`src/rtl/carga_serie_operandos_pkg.sv`:
```
// Shared definitions for the serial operand loader: FSM encodings and sizing helpers.
package carga_serie_operandos_pkg;

  typedef enum logic [1:0] {
    ST_LOAD_A  = 2'd0,
    ST_LOAD_B  = 2'd1,
    ST_PRESENT = 2'd2
  } estado_t;

  localparam int WIDTH_DEF = 4;

  // Bit counter width; kept at least 1 so a 1-bit operand still has a legal counter.
  function automatic int cnt_w(input int w);
    return (w > 1) ? $clog2(w) : 1;
  endfunction

endpackage

```
`src/rtl/carga_serie_operandos_registro.sv`:
```
// Serial-in, parallel-out shift register with load enable; bit order set by MSB_FIRST.
module registro_serie #(
  parameter int WIDTH     = 4,
  parameter bit MSB_FIRST = 1'b0
) (
  input  logic             clk,
  input  logic             rst,
  input  logic             en,
  input  logic             din,
  output logic [WIDTH-1:0] q
);

  generate
    if (WIDTH == 1) begin : g_one
      always_ff @(posedge clk or posedge rst)
        if (rst)     q <= '0;
        else if (en) q <= din;
    end else if (MSB_FIRST) begin : g_msb
      always_ff @(posedge clk or posedge rst)
        if (rst)     q <= '0;
        else if (en) q <= {q[WIDTH-2:0], din};
    end else begin : g_lsb
      always_ff @(posedge clk or posedge rst)
        if (rst)     q <= '0;
        else if (en) q <= {din, q[WIDTH-1:1]};
    end
  endgenerate

endmodule

```
`src/rtl/carga_serie_operandos.sv`:
```
// Assembles two serial operands for the ripple adder, presents them, and registers the adder's sum.
module carga_serie_operandos
  import carga_serie_operandos_pkg::*;
#(
  parameter int WIDTH     = WIDTH_DEF,
  parameter bit MSB_FIRST = 1'b0
) (
  input  logic             clk,
  input  logic             rst,
  input  logic             ser_in,
  input  logic             ser_valid,
  output logic             ser_ready,
  output logic [WIDTH-1:0] a,
  output logic [WIDTH-1:0] b,
  output logic             op_valid,
  input  logic             op_ack,
  input  logic [WIDTH:0]   sum_in,
  output logic [WIDTH:0]   result,
  output logic             result_valid
);

  localparam int             CW       = cnt_w(WIDTH);
  localparam logic [CW-1:0]  CNT_LAST = CW'(WIDTH - 1);

  estado_t       st, st_nxt;
  logic [CW-1:0] cnt, cnt_nxt;
  logic          xfer, ld_a, ld_b, take;

  assign xfer = ser_valid & ser_ready;
  assign ld_a = xfer & (st == ST_LOAD_A);
  assign ld_b = xfer & (st == ST_LOAD_B);
  assign take = op_valid & op_ack;

  always_comb begin
    st_nxt  = st;
    cnt_nxt = cnt;
    case (st)
      ST_LOAD_A, ST_LOAD_B:
        if (xfer) begin
          if (cnt == CNT_LAST) begin
            cnt_nxt = '0;
            st_nxt  = (st == ST_LOAD_A) ? ST_LOAD_B : ST_PRESENT;
          end else begin
            cnt_nxt = cnt + CW'(1);
          end
        end
      ST_PRESENT:
        if (take) st_nxt = ST_LOAD_A;
      default: st_nxt = ST_LOAD_A;
    endcase
  end

  // Handshake flags are registered from the next state so they read 0 throughout reset.
  always_ff @(posedge clk or posedge rst) begin
    if (rst) begin
      st           <= ST_LOAD_A;
      cnt          <= '0;
      ser_ready    <= 1'b0;
      op_valid     <= 1'b0;
      result       <= '0;
      result_valid <= 1'b0;
    end else begin
      st           <= st_nxt;
      cnt          <= cnt_nxt;
      ser_ready    <= (st_nxt != ST_PRESENT);
      op_valid     <= (st_nxt == ST_PRESENT);
      result_valid <= take;
      if (take) result <= sum_in;
    end
  end

  registro_serie #(.WIDTH(WIDTH), .MSB_FIRST(MSB_FIRST)) u_reg_a (
    .clk(clk), .rst(rst), .en(ld_a), .din(ser_in), .q(a)
  );

  registro_serie #(.WIDTH(WIDTH), .MSB_FIRST(MSB_FIRST)) u_reg_b (
    .clk(clk), .rst(rst), .en(ld_b), .din(ser_in), .q(b)
  );

endmodule

```
`config.mk`:
```
export PLATFORM = ihp-sg13g2
export DESIGN_NAME = carga_serie_operandos
export DESIGN_NICKNAME = d
export VERILOG_FILES = /design/src/rtl/carga_serie_operandos_pkg.sv /design/src/rtl/carga_serie_operandos_registro.sv /design/src/rtl/carga_serie_operandos.sv
export SDC_FILE = /design/constraint.sdc
export NUM_CORES = 1
export LEC_CHECK = 0
export BUFFER_PORTS_ARGS = -buffer_cell sg13g2_buf_4
export CORE_AREA = 18 18 81 84
export CTS_CLUSTER_DIAMETER = 120
export DETAILED_ROUTE_END_ITERATION = 6
export DIE_AREA = 0 0 99 102
export SYNTH_ARGS = -nofsm -noshare
export SYNTH_HDL_FRONTEND = slang
export SYNTH_HIERARCHICAL = 1
export SYNTH_SLANG_ARGS = --single-unit
```
`constraint.sdc`:
```
create_clock -name clk -period 1.3 [get_ports clk]
set_clock_uncertainty 0.2 [all_clocks]
set_input_delay 0.13 -clock clk [delete_from_list [all_inputs] [get_ports clk]]
set_output_delay 0.13 -clock clk [all_outputs]
set_load 0.05 [all_outputs]
```
# [After elaboration in Yosys (flattened, before gate mapping)]
# Cells that the tools add are included.
[classes] n_addsub=1 eq_ne=5 n_mux=6 bitwise_logic=4 n_reduce_logical=3
[ops] op="$mux 2" count=5
[ops] op="$eq 2x2->1 const B" count=3
[ops] op="$and 1x1->1" count=4
[ops] op="$pmux 2 s2" count=1
[ops] op="$add 2x1->2 const B" count=1
[ops] op="$eq 2x1->1 const B" count=1
[ops] op="$logic_not 2->1" count=1
[ops] op="$ne 2x2->1 const B" count=1
[ops] op="$reduce_and 2->1" count=1
[ops] op="$reduce_or 2->1" count=1
[word_totals] regBits=20 word_cells=27

# [Longest topological paths before layout]
# Gate-level depths: netlist (run 1).
[depth] word_depth=6 depth_mapped=4 mapped_depth_nobuf=4

# [Hierarchy]
# The synthesis (run 1) kept the hierarchy.
[by_module_without_submodules] mod="carga_serie_operandos" n_inst=1 cells_each=34 area_per_inst_um2=800.2
[by_module_without_submodules] mod="registro_serie" n_inst=2 cells_each=9 area_per_inst_um2=274.0

# [Least setup slack after synthesis (run 1)]
# No wires, ideal clock.
[synth_path] path_type="register to register" start="register st[1]" end="register u_reg_a.q[0]" setup_ns=0.124 t_arrival_ns=0.894 setup_slack_ns=0.082 path_stages_with_launch=5 path_buffers=0 path_cell_list="dfrbpq_1 inv_2 nand3_1 nor2_1 mux2_1"
[synth_via] elab_chain_cells=2
[synth_lines] item="start: declaration" line="carga_serie_operandos.sv:25" text="estado_t st, st_nxt;"
[synth_lines] item="start signal: assignment" line="carga_serie_operandos.sv:63" text="st <= st_nxt;"
[synth_lines] item="$logic_not 2->1" line="carga_serie_operandos.sv:30" text="assign ld_a = xfer & (st == ST_LOAD_A);"
[synth_lines] item="$and 1x1->1" line="carga_serie_operandos.sv:30"
[synth_lines] item="named net ld_a" line="carga_serie_operandos.sv:27" text="logic xfer, ld_a, ld_b, take;"
[synth_lines] item="end signal: assignment" line="carga_serie_operandos_registro.sv:25" text="else if (en) q <= {din, q[WIDTH-1:1]};"
[synth_lines] item="end: declaration" line="carga_serie_operandos_registro.sv:10" text="output logic [WIDTH-1:0] q"
# The timed path passes the listed nets, and every way through them passes these cells.
# A chain may end at the register's enable or synchronous reset.

# [Worst setup path after layout (run 1)]
[layout_path] start="input port ser_valid" end="register u_reg_a.q[0]"
[layout_via] elab_chain_cells=2
[layout_lines] item="start: declaration" line="carga_serie_operandos.sv:11" text="input logic ser_valid,"
[layout_lines] item="$and 1x1->1" line="carga_serie_operandos.sv:29" text="assign xfer = ser_valid & ser_ready;"
[layout_lines] item="$and 1x1->1" line="carga_serie_operandos.sv:30"
[layout_lines] item="named net ld_a" line="carga_serie_operandos.sv:27"
# The timed path passes the listed nets, and every way through them passes these cells.

==> flow_summary_export.csv, run 1 <==
group,metric,value,unit
cells_and_area,post-route-util,47.4,%
routing,first_pass_iters,4,
synthesis,ys_seq_area_share,69.0,%
power,power.density,1250,nW/µm²
global_routing,first_global_vias,524,
synthesis,synth_top_area_share,69.0,%
synthesis,yosys_warnings,5,
floorplan,die_width,99,µm
clocking,cts_tree,"built",
worst_setup_path,crit_path_end_kind,"flip-flop",
worst_setup_path,slowest_stage,"dlygate4sd3_1",
floorplan,initial_core_util,33.6,%
worst_setup_path,timing.rr.end,"u_reg_a/q[0]$_DFFE_PP0P_",
clocking,worstSkewPairLatency,0.19,ns
synthesis,yosys-top-cells-count,"dfrbpq_1, mux2_1, inv_1, nor2_1, xnor2_1",
synthesis,synth_nets,62,
power,pwr-share-clk,8.2,%
sta,drv_slew,0,
clocking,cts_buffers,5,
worst_setup_path,crit_family,"buffers and inverters",
power,p_switching,0.732,mW
cells_and_area,final_area,1900,µm²
cells_and_area,area_growth,40.9,%
sta,max_freq,794,MHz
worst_setup_path,cp.depth,5,
global_routing,grt_usage,3.41,%
clocking,cts.root.buffer_cell,"buf_2",
synthesis,synth_cell_types,13,
global_routing,grt_overflow,0,
synthesis,ys_ff_latch,19,
sta,finalSetupViolCount,0,
synthesis,synth_area,1350,µm²
worst_setup_path,path_buf_inv,2,
cells_and_area,drive_above_1_share,34.8,%
sta,worst_pin_slew,0.210,ns
cells_and_area,final_nets,103,
clocking,ctsResizeCount,0,
clocking,clkTransAtPathRegs,0.05,ns
floorplan,tap_cells,0,
worst_setup_path,cp_cell_sequence,"dlygate4sd3_1 > buf_4 > nand3_1 > nor2_1 > mux2_1",
clocking,cts_setup_buffers,0,
floorplan,rows,17,
sta,post-route-min-period,1.26,ns
sta,period_share,96.8,%
routing,routed_wl,2.25,mm
floorplan,pin_count,26,
place,numPortBuffers,25,
place,placed_cell_area,1720,µm²
sta,relSlewSlack,91.6,%
sta,hold_viol_final,0,
sta,whs,0.0189,ns
worst_setup_path,reg2reg_depth,4,
place,place_congestion,0.458,
synthesis,synthTopCellsByArea,"dfrbpq_1, mux2_1, xnor2_1",
power,p_int,1.64,mW
place,place_inst,78,
routing,wl_per_cell,24.4,µm
routing,vias_per_cell,4.91,
routing,ant_nets,0,
worst_setup_path,cp.required,1.17,ns
worst_setup_path,reg2reg_slack,0.15,ns
power,irDropWorstVdd,2520,µV
floorplan,coreArea,4010,µm²
routing,drc_errors,0,
worst_setup_path,start_kind,"input pin",
sta,rsz0062_at_grt,"true",
power,seq_power_share,53.6,%
floorplan,dieArea,10100,µm²
worst_setup_path,worstSetupPathType,"in -> reg",
cells_and_area,fin_cells,92,
cells_and_area,antenna-diode-count,0,
worst_setup_path,worstPathArrival,1.12,ns
synthesis,synth.most_common_cell,"dfrbpq_1",
power,pwr-share-comb,38.2,%
run,maxCapViolations,0,
clocking,h-tree-depth,2,
power,p_leak,145,nW
run_status,status,"completed",
synthesis,ys.flop_type,"dfrbpq_1",
power,swShare,30.9,%
clocking,cts_max_path_buffers,2,
global_routing,antenna_found_initial,0,
global_routing,grt_pass1_wl,3.48,mm
synthesis,synth_area_leader_cell,"dfrbpq_1",
worst_setup_path,timing.rr.start,"st[1]$_DFF_PP0_",
synthesis,syn_inst,52,
worst_setup_path,cpPeakStageDelay,0.35,ns
clocking,cts.sinks,19,
place,dp_hpwl,1.79,mm
routing,dr_total_vias,452,
worst_setup_path,cp_max_fo,4,
routing,drt-initial-drc-count,15,
global_routing,grt_max_degree,7,
min_path,worstHoldPathType,"in -> async",
synthesis,syn_avg_cell_area,25.9,µm²
floorplan,fp.dieH,102,µm
sta,drv_fanout,0,
[worst register-to-register path, delay by kind of cell (launching register included)]
| kind | cells | stage delay, ns |
|---|---|---|
| multiplexers | 1 | 0.21 |
| AND/OR/NAND/NOR | 2 | 0.36 |
| buffers and inverters | 1 | 0.05 |
| flip-flops | 1 | 0.22 |
[metrics by stage]
stage	TNS (ns)	setup WS (ns)	power, mW
after floorplan	0	0.0825	1.84
after global placement	0	0.163	2.17
after detailed placement	0	0.153	2.19
after CTS	0	0.0359	2.39
after global routing	-0.0631	-0.0170	2.48
final	0	0.0413	2.37
[kinds of logic after synthesis]
logic type | after synthesis | share of synthesized area, %
buffers and inverters | 6 | 2.56
xor gates and xnor gates | 3 | 3.23
muxes | 13 | 17.5
and+or+nand+nor | 11 | 7.67
DFF | 19 | 69.0
[final cells by class]
class / count / area [µm²]
timing repair buffer: 34 / 501
fill: 237 / 2110
clock inverter: 1 / 5.44
clock buffer: 5 / 45.4
inverter: 6 / 34.5
sequential: 19 / 931
multi-input combinational: 27 / 383
[power by group through the flow]
stage	clock (mW)	combinational (mW)	sequential, mW
after global placement	0	0.889	1.29
after global routing	0.221	0.955	1.30
final	0.194	0.905	1.27
after CTS	0.199	0.915	1.28
after floorplan	0	0.237	1.61
after detailed placement	0	0.900	1.29
[routing by layer]
layer	global-route usage (%)	vias to the layer above	share of wire [%]	wire, µm
Metal1	-	270	-	-
Metal2	8.65	182	55	1240
Metal3	5.31	0	45	1000
Metal4	0	0	0	0
Metal5	0	-	0	0
[registers in the layout (all words and copies together), names as in the netlist]
name and count:
result 5, result_valid 1, u_reg_a/q 4, u_reg_b/q 4, cnt 2, st 2
ser_ready 1
[cell usage in the layout (no fill, tap or decap), drive strengths merged]
cell,Yosys,layout
and4,1,1
buf,0,31
dfrbpq,19,19
dlygate4sd3,0,8
inv,6,7
mux2,13,13
nand2,1,1
nand2b,1,1
nand3,2,2
nand4,1,1
nor2,3,3
nor2b,1,1
nor3,1,1
xnor2,3,3
[worst max path at each step]
stage                          from                  endpoint  slack [ns]
global route              ser_valid  u_reg_a/q[0]$_DFFE_PP0P_       -0.02
floorplan           st[1]$_DFF_PP0_  u_reg_a/q[0]$_DFFE_PP0P_        0.08
finish                    ser_valid  u_reg_a/q[0]$_DFFE_PP0P_        0.04
CTS                       ser_valid  u_reg_a/q[0]$_DFFE_PP0P_        0.04
global placement    st[1]$_DFF_PP0_  u_reg_a/q[2]$_DFFE_PP0P_        0.16
detailed placement  st[1]$_DFF_PP0_  u_reg_a/q[0]$_DFFE_PP0P_        0.15
[timing repair]
action | CTS | global route
setup endpoints to repair | 0 | 8
hold buffers | 8 | 0
endpoints found under the hold margin | 12 | 0
(Power assumes the default switching activity.)
==> run 2: changes to the inputs <==
Settings changed: ABC_AREA set to 1, CAP_MARGIN set to 10, SYNTH_HIERARCHICAL 1 to unset.
==> run 2 against run 1 <==
Sequential power hardly changed. Count of clock-buffer cells in the layout stayed put. Global-route usage is 0.32 points higher. Total power is 2.9% lower. Highest routed layer is now Metal4. Critical path type unchanged.
==> flow_summary_export.csv, run 2 <==
group,metric,value,unit
run_status,status,"completed",
global_routing,grt_pass1_wl,3.90,mm
worst_setup_path,worstSetupPathType,"in -> reg",
routing,dr_total_vias,595,
sta,worst_pin_slew,0.234,ns
sta,post-route-min-period,1.17,ns
synthesis,ys.flop_type,"dfrbpq_1",
clocking,cts_max_path_buffers,2,
sta,hold_viol_final,0,
place,place_congestion,0.487,
floorplan,fp.dieH,102,µm
worst_setup_path,crit_path_end_kind,"flip-flop",
routing,routed_wl,2.49,mm
clocking,clkTransAtPathRegs,0.06,ns
synthesis,synth_top_area_share,65.4,%
synthesis,synth_cell_types,11,
synthesis,syn_inst,75,
worst_setup_path,path_buf_inv,2,
sta,fin_tns_setup,0,ns
sta,rsz0062_at_grt,"false",
place,placed_cell_area,1800,µm²
clocking,h-tree-depth,2,
sta,period_share,90.1,%
power,power.density,1160,nW/µm²
worst_setup_path,start_kind,"input pin",
floorplan,pin_count,26,
run,maxCapViolations,0,
cells_and_area,antenna-diode-count,0,
sta,relSlewSlack,90.7,%
synthesis,synth_nets,85,
worst_setup_path,cpPeakStageDelay,0.35,ns
floorplan,dieArea,10100,µm²
routing,first_pass_iters,2,
worst_setup_path,path_common_cell,"nand2_1",
clocking,ctsResizeCount,0,
synthesis,syn_avg_cell_area,19.0,µm²
worst_setup_path,slowest_stage,"dlygate4sd3_1",
routing,ant_nets,0,
global_routing,grt_usage,3.73,%
synthesis,synthTopCellsByArea,"dfrbpq_1, nand2_1, mux2_1",
cells_and_area,reg.largest.list,"result (5), u_reg_a.q (4), u_reg_b.q (4)",
clocking,cts_tree,"built",
sta,drv_fanout,0,
floorplan,rows,17,
sta,whs,0.0978,ns
power,total_power,2.30,mW
routing,drt-initial-drc-count,12,
place,numPortBuffers,25,
cells_and_area,final_area,1980,µm²
sta,max_freq,854,MHz
power,irDropWorstVdd,6670,µV
synthesis,yosys_warnings,1,
synthesis,synth_area,1420,µm²
synthesis,synth.most_common_cell,"nand2_1",
cells_and_area,area_growth,39.4,%
synthesis,yosys-top-cells-count,"nand2_1, dfrbpq_1, mux2_1, nor2_1",
clocking,cts.sinks,19,
clocking,worstSkewPairLatency,0.19,ns
sta,finalSetupViolCount,0,
worst_setup_path,crit_family,"simple AND/OR/NAND/NOR gates",
worst_setup_path,cp.required,1.17,ns
worst_setup_path,worstPathArrival,1.04,ns
place,dp_hpwl,1.95,mm
global_routing,grt_overflow,0,
global_routing,antenna_found_initial,0,
worst_setup_path,cp_max_fo,5,
global_routing,grt_max_degree,9,
floorplan,initial_core_util,35.5,%
cells_and_area,largest_reg_flops,5,
synthesis,ys_seq_area_share,65.4,%
routing,wl_per_cell,21.5,µm
clocking,cts_buffers,5,
floorplan,die_width,99,µm
cells_and_area,final_nets,127,
routing,drc_errors,0,
cells_and_area,final_common_cell,"nand2_1",
min_path,worstHoldPathType,"in -> async",
floorplan,coreArea,4010,µm²
cells_and_area,layout_common_cells,"nand2_1, buf_4, dfrbpq_1",
cells_and_area,top_register,"result",
global_routing,first_global_vias,629,
synthesis,synth_area_leader_cell,"dfrbpq_1",
power,p_leak,141,nW
sta,drv_slew,0,
routing,vias_per_cell,5.13,
cells_and_area,drive_above_1_share,30.2,%
synthesis,ys_ff_latch,19,
worst_setup_path,cp_cell_sequence,"dlygate4sd3_1 > buf_4 > nand3_1 > nor2_2 > nand2_1 > nand2_1",
floorplan,tap_cells,0,
clocking,cts.root.buffer_cell,"buf_2",
## run 2: cell count changes in the layout (fill, tap and decap cells not counted), moves of 2 or more
cell / before / now
inv_1: 6 / 4
mux2_1: 13 / 5
nand2_1: 0 / 33
nor2_2: 0 / 2
o21ai_1: 0 / 2
## run 2: metal layers
| layer | routed length, µm | vias to the layer above | track usage [%] |
|---|---|---|---|
| Metal1 | - | 333 | - |
| Metal2 | 1300 | 260 | 8.60 |
| Metal3 | 1180 | 2 | 6.50 |
| Metal4 | 15 | 0 | 0 |
| Metal5 | 0 | - | 0 |
## run 2: cell type report
type	count	area (µm²)
clock buffer	5	45.4
clock inverter	1	5.44
fill	235	2020
inverter	4	27.2
multi-input combinational	52	466
sequential	19	931
timing repair buffer	35	510
## run 2: worst paths after layout
path,slack (ns),depth (start not counted),endpoint,startpoint
setup / recovery,0.13,6,u_reg_b.q[2]$_DFFE_PP0P_,ser_valid
setup reg to reg,0.23,5,u_reg_b.q[2]$_DFFE_PP0P_,op_valid$_DFF_PP0_
hold reg to reg,0.1,2,u_reg_b.q[0]$_DFFE_PP0P_,u_reg_b.q[0]$_DFFE_PP0P_
max in group asynchronous,0.57,3,result[2]$_DFFE_PP0P_,rst
min in group clk,0.10,2,u_reg_b.q[0]$_DFFE_PP0P_,u_reg_b.q[0]$_DFFE_PP0P_
hold / removal,0.1,2,u_reg_a.q[2]$_DFFE_PP0P_,rst
## run 2: report_power, final
group	switching [mW]	internal, mW
Clock	0.120	0.0787
Sequential	0.119	1.13
Combinational	0.511	0.345
## run 2: what timing repair did
action                    CTS  global route
hold endpoints to repair    9             1
setup buffers               0             0
hold buffers                7             1
## run 2: metrics by stage
step | utilization (%) | cells | setup WS [ns]
global placement | 45.0 | 102 | 0.265
detailed placement | 45.0 | 102 | 0.237
CTS | 49.1 | 115 | 0.216
global route | 49.5 | 116 | 0.0847
finish | 49.5 | 116 | 0.128
floorplan | - | 75 | 0.206
## run 2: cell families (layout without fill, tap and decap cells)
group | after synthesis | count (layout) | share of synthesized area (%)
buffers and inverters | 4 | 45 | 1.91
multiplexers | 5 | 5 | 6.37
AND/OR/NAND/NOR | 43 | 43 | 23.1
XOR/XNOR | 2 | 2 | 2.04
flip-flops | 19 | 19 | 65.4
AO/OA/AOI/OAI | 2 | 2 | 1.27
==> run 3: changes to the inputs <==
Settings changed: BUFFER_PORTS_ARGS -buffer_cell sg13g2_buf_4 to unset, CTS_BUF_LIST set to sg13g2_buf_4, DONT_BUFFER_PORTS set to 1.
==> run 3 against run 2 <==
Sequential share of layout area up 9.1 points. Setup slack gained 0.061 ns. Die area unchanged. First-iteration DRC count grew to 3.3 times the previous value. Worst hold slack got worse by 0.081 ns. Cell area shrank 16%. Critical path type unchanged. Flip-flop and latch count is the same. Global-route usage about the same. Combinational power is 61% lower. Largest power group unchanged. Wire length decreased by 7.8%. Clock power rose by 33%.
==> flow_summary_export.csv, run 3 (same netlist as run 2, synthesis figures left out) <==
group,metric,value,unit
cells_and_area,drive_above_1_share,10.8,%
global_routing,first_global_vias,599,
worst_setup_path,cp.required,1.17,ns
cells_and_area,nFillCells,244,
power,power.density,1290,nW/µm²
global_routing,grt_usage,3.74,%
cells_and_area,antenna-diode-count,0,
cells_and_area,largest_reg_flops,5,
sta,drv_slew,0,
cells_and_area,area_growth,16.8,%
worst_setup_path,cp_cell_sequence,"dlygate4sd3_1 > nand3_1 > nor2_2 > nand2_1 > nand2_1",
routing,ant_nets,0,
floorplan,coreArea,4010,µm²
sta,post-route-min-period,1.11,ns
clocking,cts_setup_buffers,0,
routing,drt-initial-drc-count,40,
worst_setup_path,crit_family,"simple AND/OR/NAND/NOR gates",
power,irDropWorstVdd,6620,µV
routing,first_pass_iters,4,
routing,routed_wl,2.30,mm
sta,whs,0.0170,ns
run,maxCapViolations,0,
cells_and_area,layout_common_cells,"nand2_1, dfrbpq_1, dlygate4sd3_1",
cells_and_area,final-seq-area,931,µm²
routing,drc_errors,0,
floorplan,dieArea,10100,µm²
global_routing,grt_max_degree,9,
global_routing,grt_pass1_wl,3.84,mm
global_routing,grt_overflow,0,
worst_setup_path,path_buf_inv,1,
clocking,cts.root.buffer_cell,"buf_4",
clocking,cts_max_path_buffers,2,
floorplan,initial_core_util,35.5,%
routing,vias_per_cell,5.74,
cells_and_area,multi_input_area,466,µm²
sta,finalSetupViolCount,0,
cells_and_area,final_common_cell,"nand2_1",
place,dp_worst_setup_slack,0.230,ns
clocking,worstSkewPairLatency,0.18,ns
worst_setup_path,cpPeakStageDelay,0.37,ns
worst_setup_path,cp_max_fo,5,
routing,dr_total_vias,534,
place,place_congestion,0.499,
cells_and_area,final_nets,104,
worst_setup_path,worstPathArrival,0.98,ns
sta,rsz0062_at_grt,"false",
clocking,clkTransAtPathRegs,0.04,ns
power,p_leak,157,nW
sta,drv_fanout,0,
floorplan,die_width,99,µm
place,placed_cell_area,1460,µm²
place,numPortBuffers,0,
worst_setup_path,slowest_stage,"dlygate4sd3_1",
sta,fin_tns_setup,0,ns
clocking,cts.sinks,19,
clocking,h-tree-depth,2,
floorplan,fp.dieH,102,µm
sta,relSlewSlack,89.6,%
worst_setup_path,worstSetupPathType,"in -> reg",
min_path,worstHoldPathType,"in -> async",
floorplan,pin_count,26,
global_routing,antenna_found_initial,0,
routing,wl_per_cell,24.7,µm
floorplan,rows,17,
sta,period_share,85.5,%
cells_and_area,top_register,"result",
sta,worst_pin_slew,0.262,ns
sta,hold_viol_final,0,
clocking,cts_buffers,5,
floorplan,tap_cells,0,
run_status,status,"completed",
cells_and_area,reg.largest.list,"result (5), u_reg_a.q (4), u_reg_b.q (4)",
sta,max_freq,900,MHz
worst_setup_path,path_common_cell,"nand2_1",
worst_setup_path,start_kind,"input pin",
place,dp_hpwl,1.86,mm
worst_setup_path,crit_path_end_kind,"flip-flop",
sta,fin_ws,0.189,ns
clocking,cts_tree,"built",
cells_and_area,final_area,1660,µm²
run 3: cell count changes in the layout (fill, tap and decap cells not counted), sizes merged:
cell  previous run  this run
buf             32         9
run 3: where the power goes:
part | switching (mW) | internal [mW]
Clock | 0.122 | 0.143
Combinational | 0.176 | 0.158
Sequential | 0.417 | 1.13
Total | 0.715 | 1.43
run 3: area by class of cell:
class / count / area share, %
sequential: 19 / 55.9
multi-input combinational: 52 / 28.0
timing repair buffer: 12 / 9.71
clock buffer: 5 / 4.36
inverter: 4 / 1.64
clock inverter: 1 / 0.327
run 3: per-layer routing:
layer	vias up	GRT usage (%)	routed length, µm
Metal3	2	6.69	1120
Metal5	-	0	0
Metal4	0	0	22
Metal1	286	-	-
Metal2	246	8.42	1160
run 3: final timing paths:
check                                        start                        to  slack [ns]  depth (start not counted)
worst max-delay path                     ser_valid  u_reg_b.q[1]$_DFFE_PP0P_        0.19                          5
worst min-delay path                           rst  u_reg_b.q[3]$_DFFE_PP0P_        0.02                          1
worst max register to register  op_valid$_DFF_PP0_  u_reg_b.q[1]$_DFFE_PP0P_        0.24                          5
worst min register to register  cnt[0]$_DFFE_PP0P_        cnt[0]$_DFFE_PP0P_        0.10                          1
max in group asynchronous                      rst     result[3]$_DFFE_PP0P_        0.64                          2
min in group clk                cnt[0]$_DFFE_PP0P_        cnt[0]$_DFFE_PP0P_        0.10                          1
run 3: timing repair:
action                    in CTS  in global routing
hold endpoints to repair      13                  0
resized for setup              0                  0
hold buffers                   8                  0
run 3: metrics by stage:
| step | utilization (%) | cells | total power [mW] |
|---|---|---|---|
| floorplan | - | 75 | 1.79 |
| global placement | 36.3 | 79 | 1.88 |
| detailed placement | 36.3 | 79 | 1.89 |
| CTS | 41.5 | 93 | 2.18 |
| global route | 41.5 | 93 | 2.27 |
| finish | 41.5 | 93 | 2.15 |
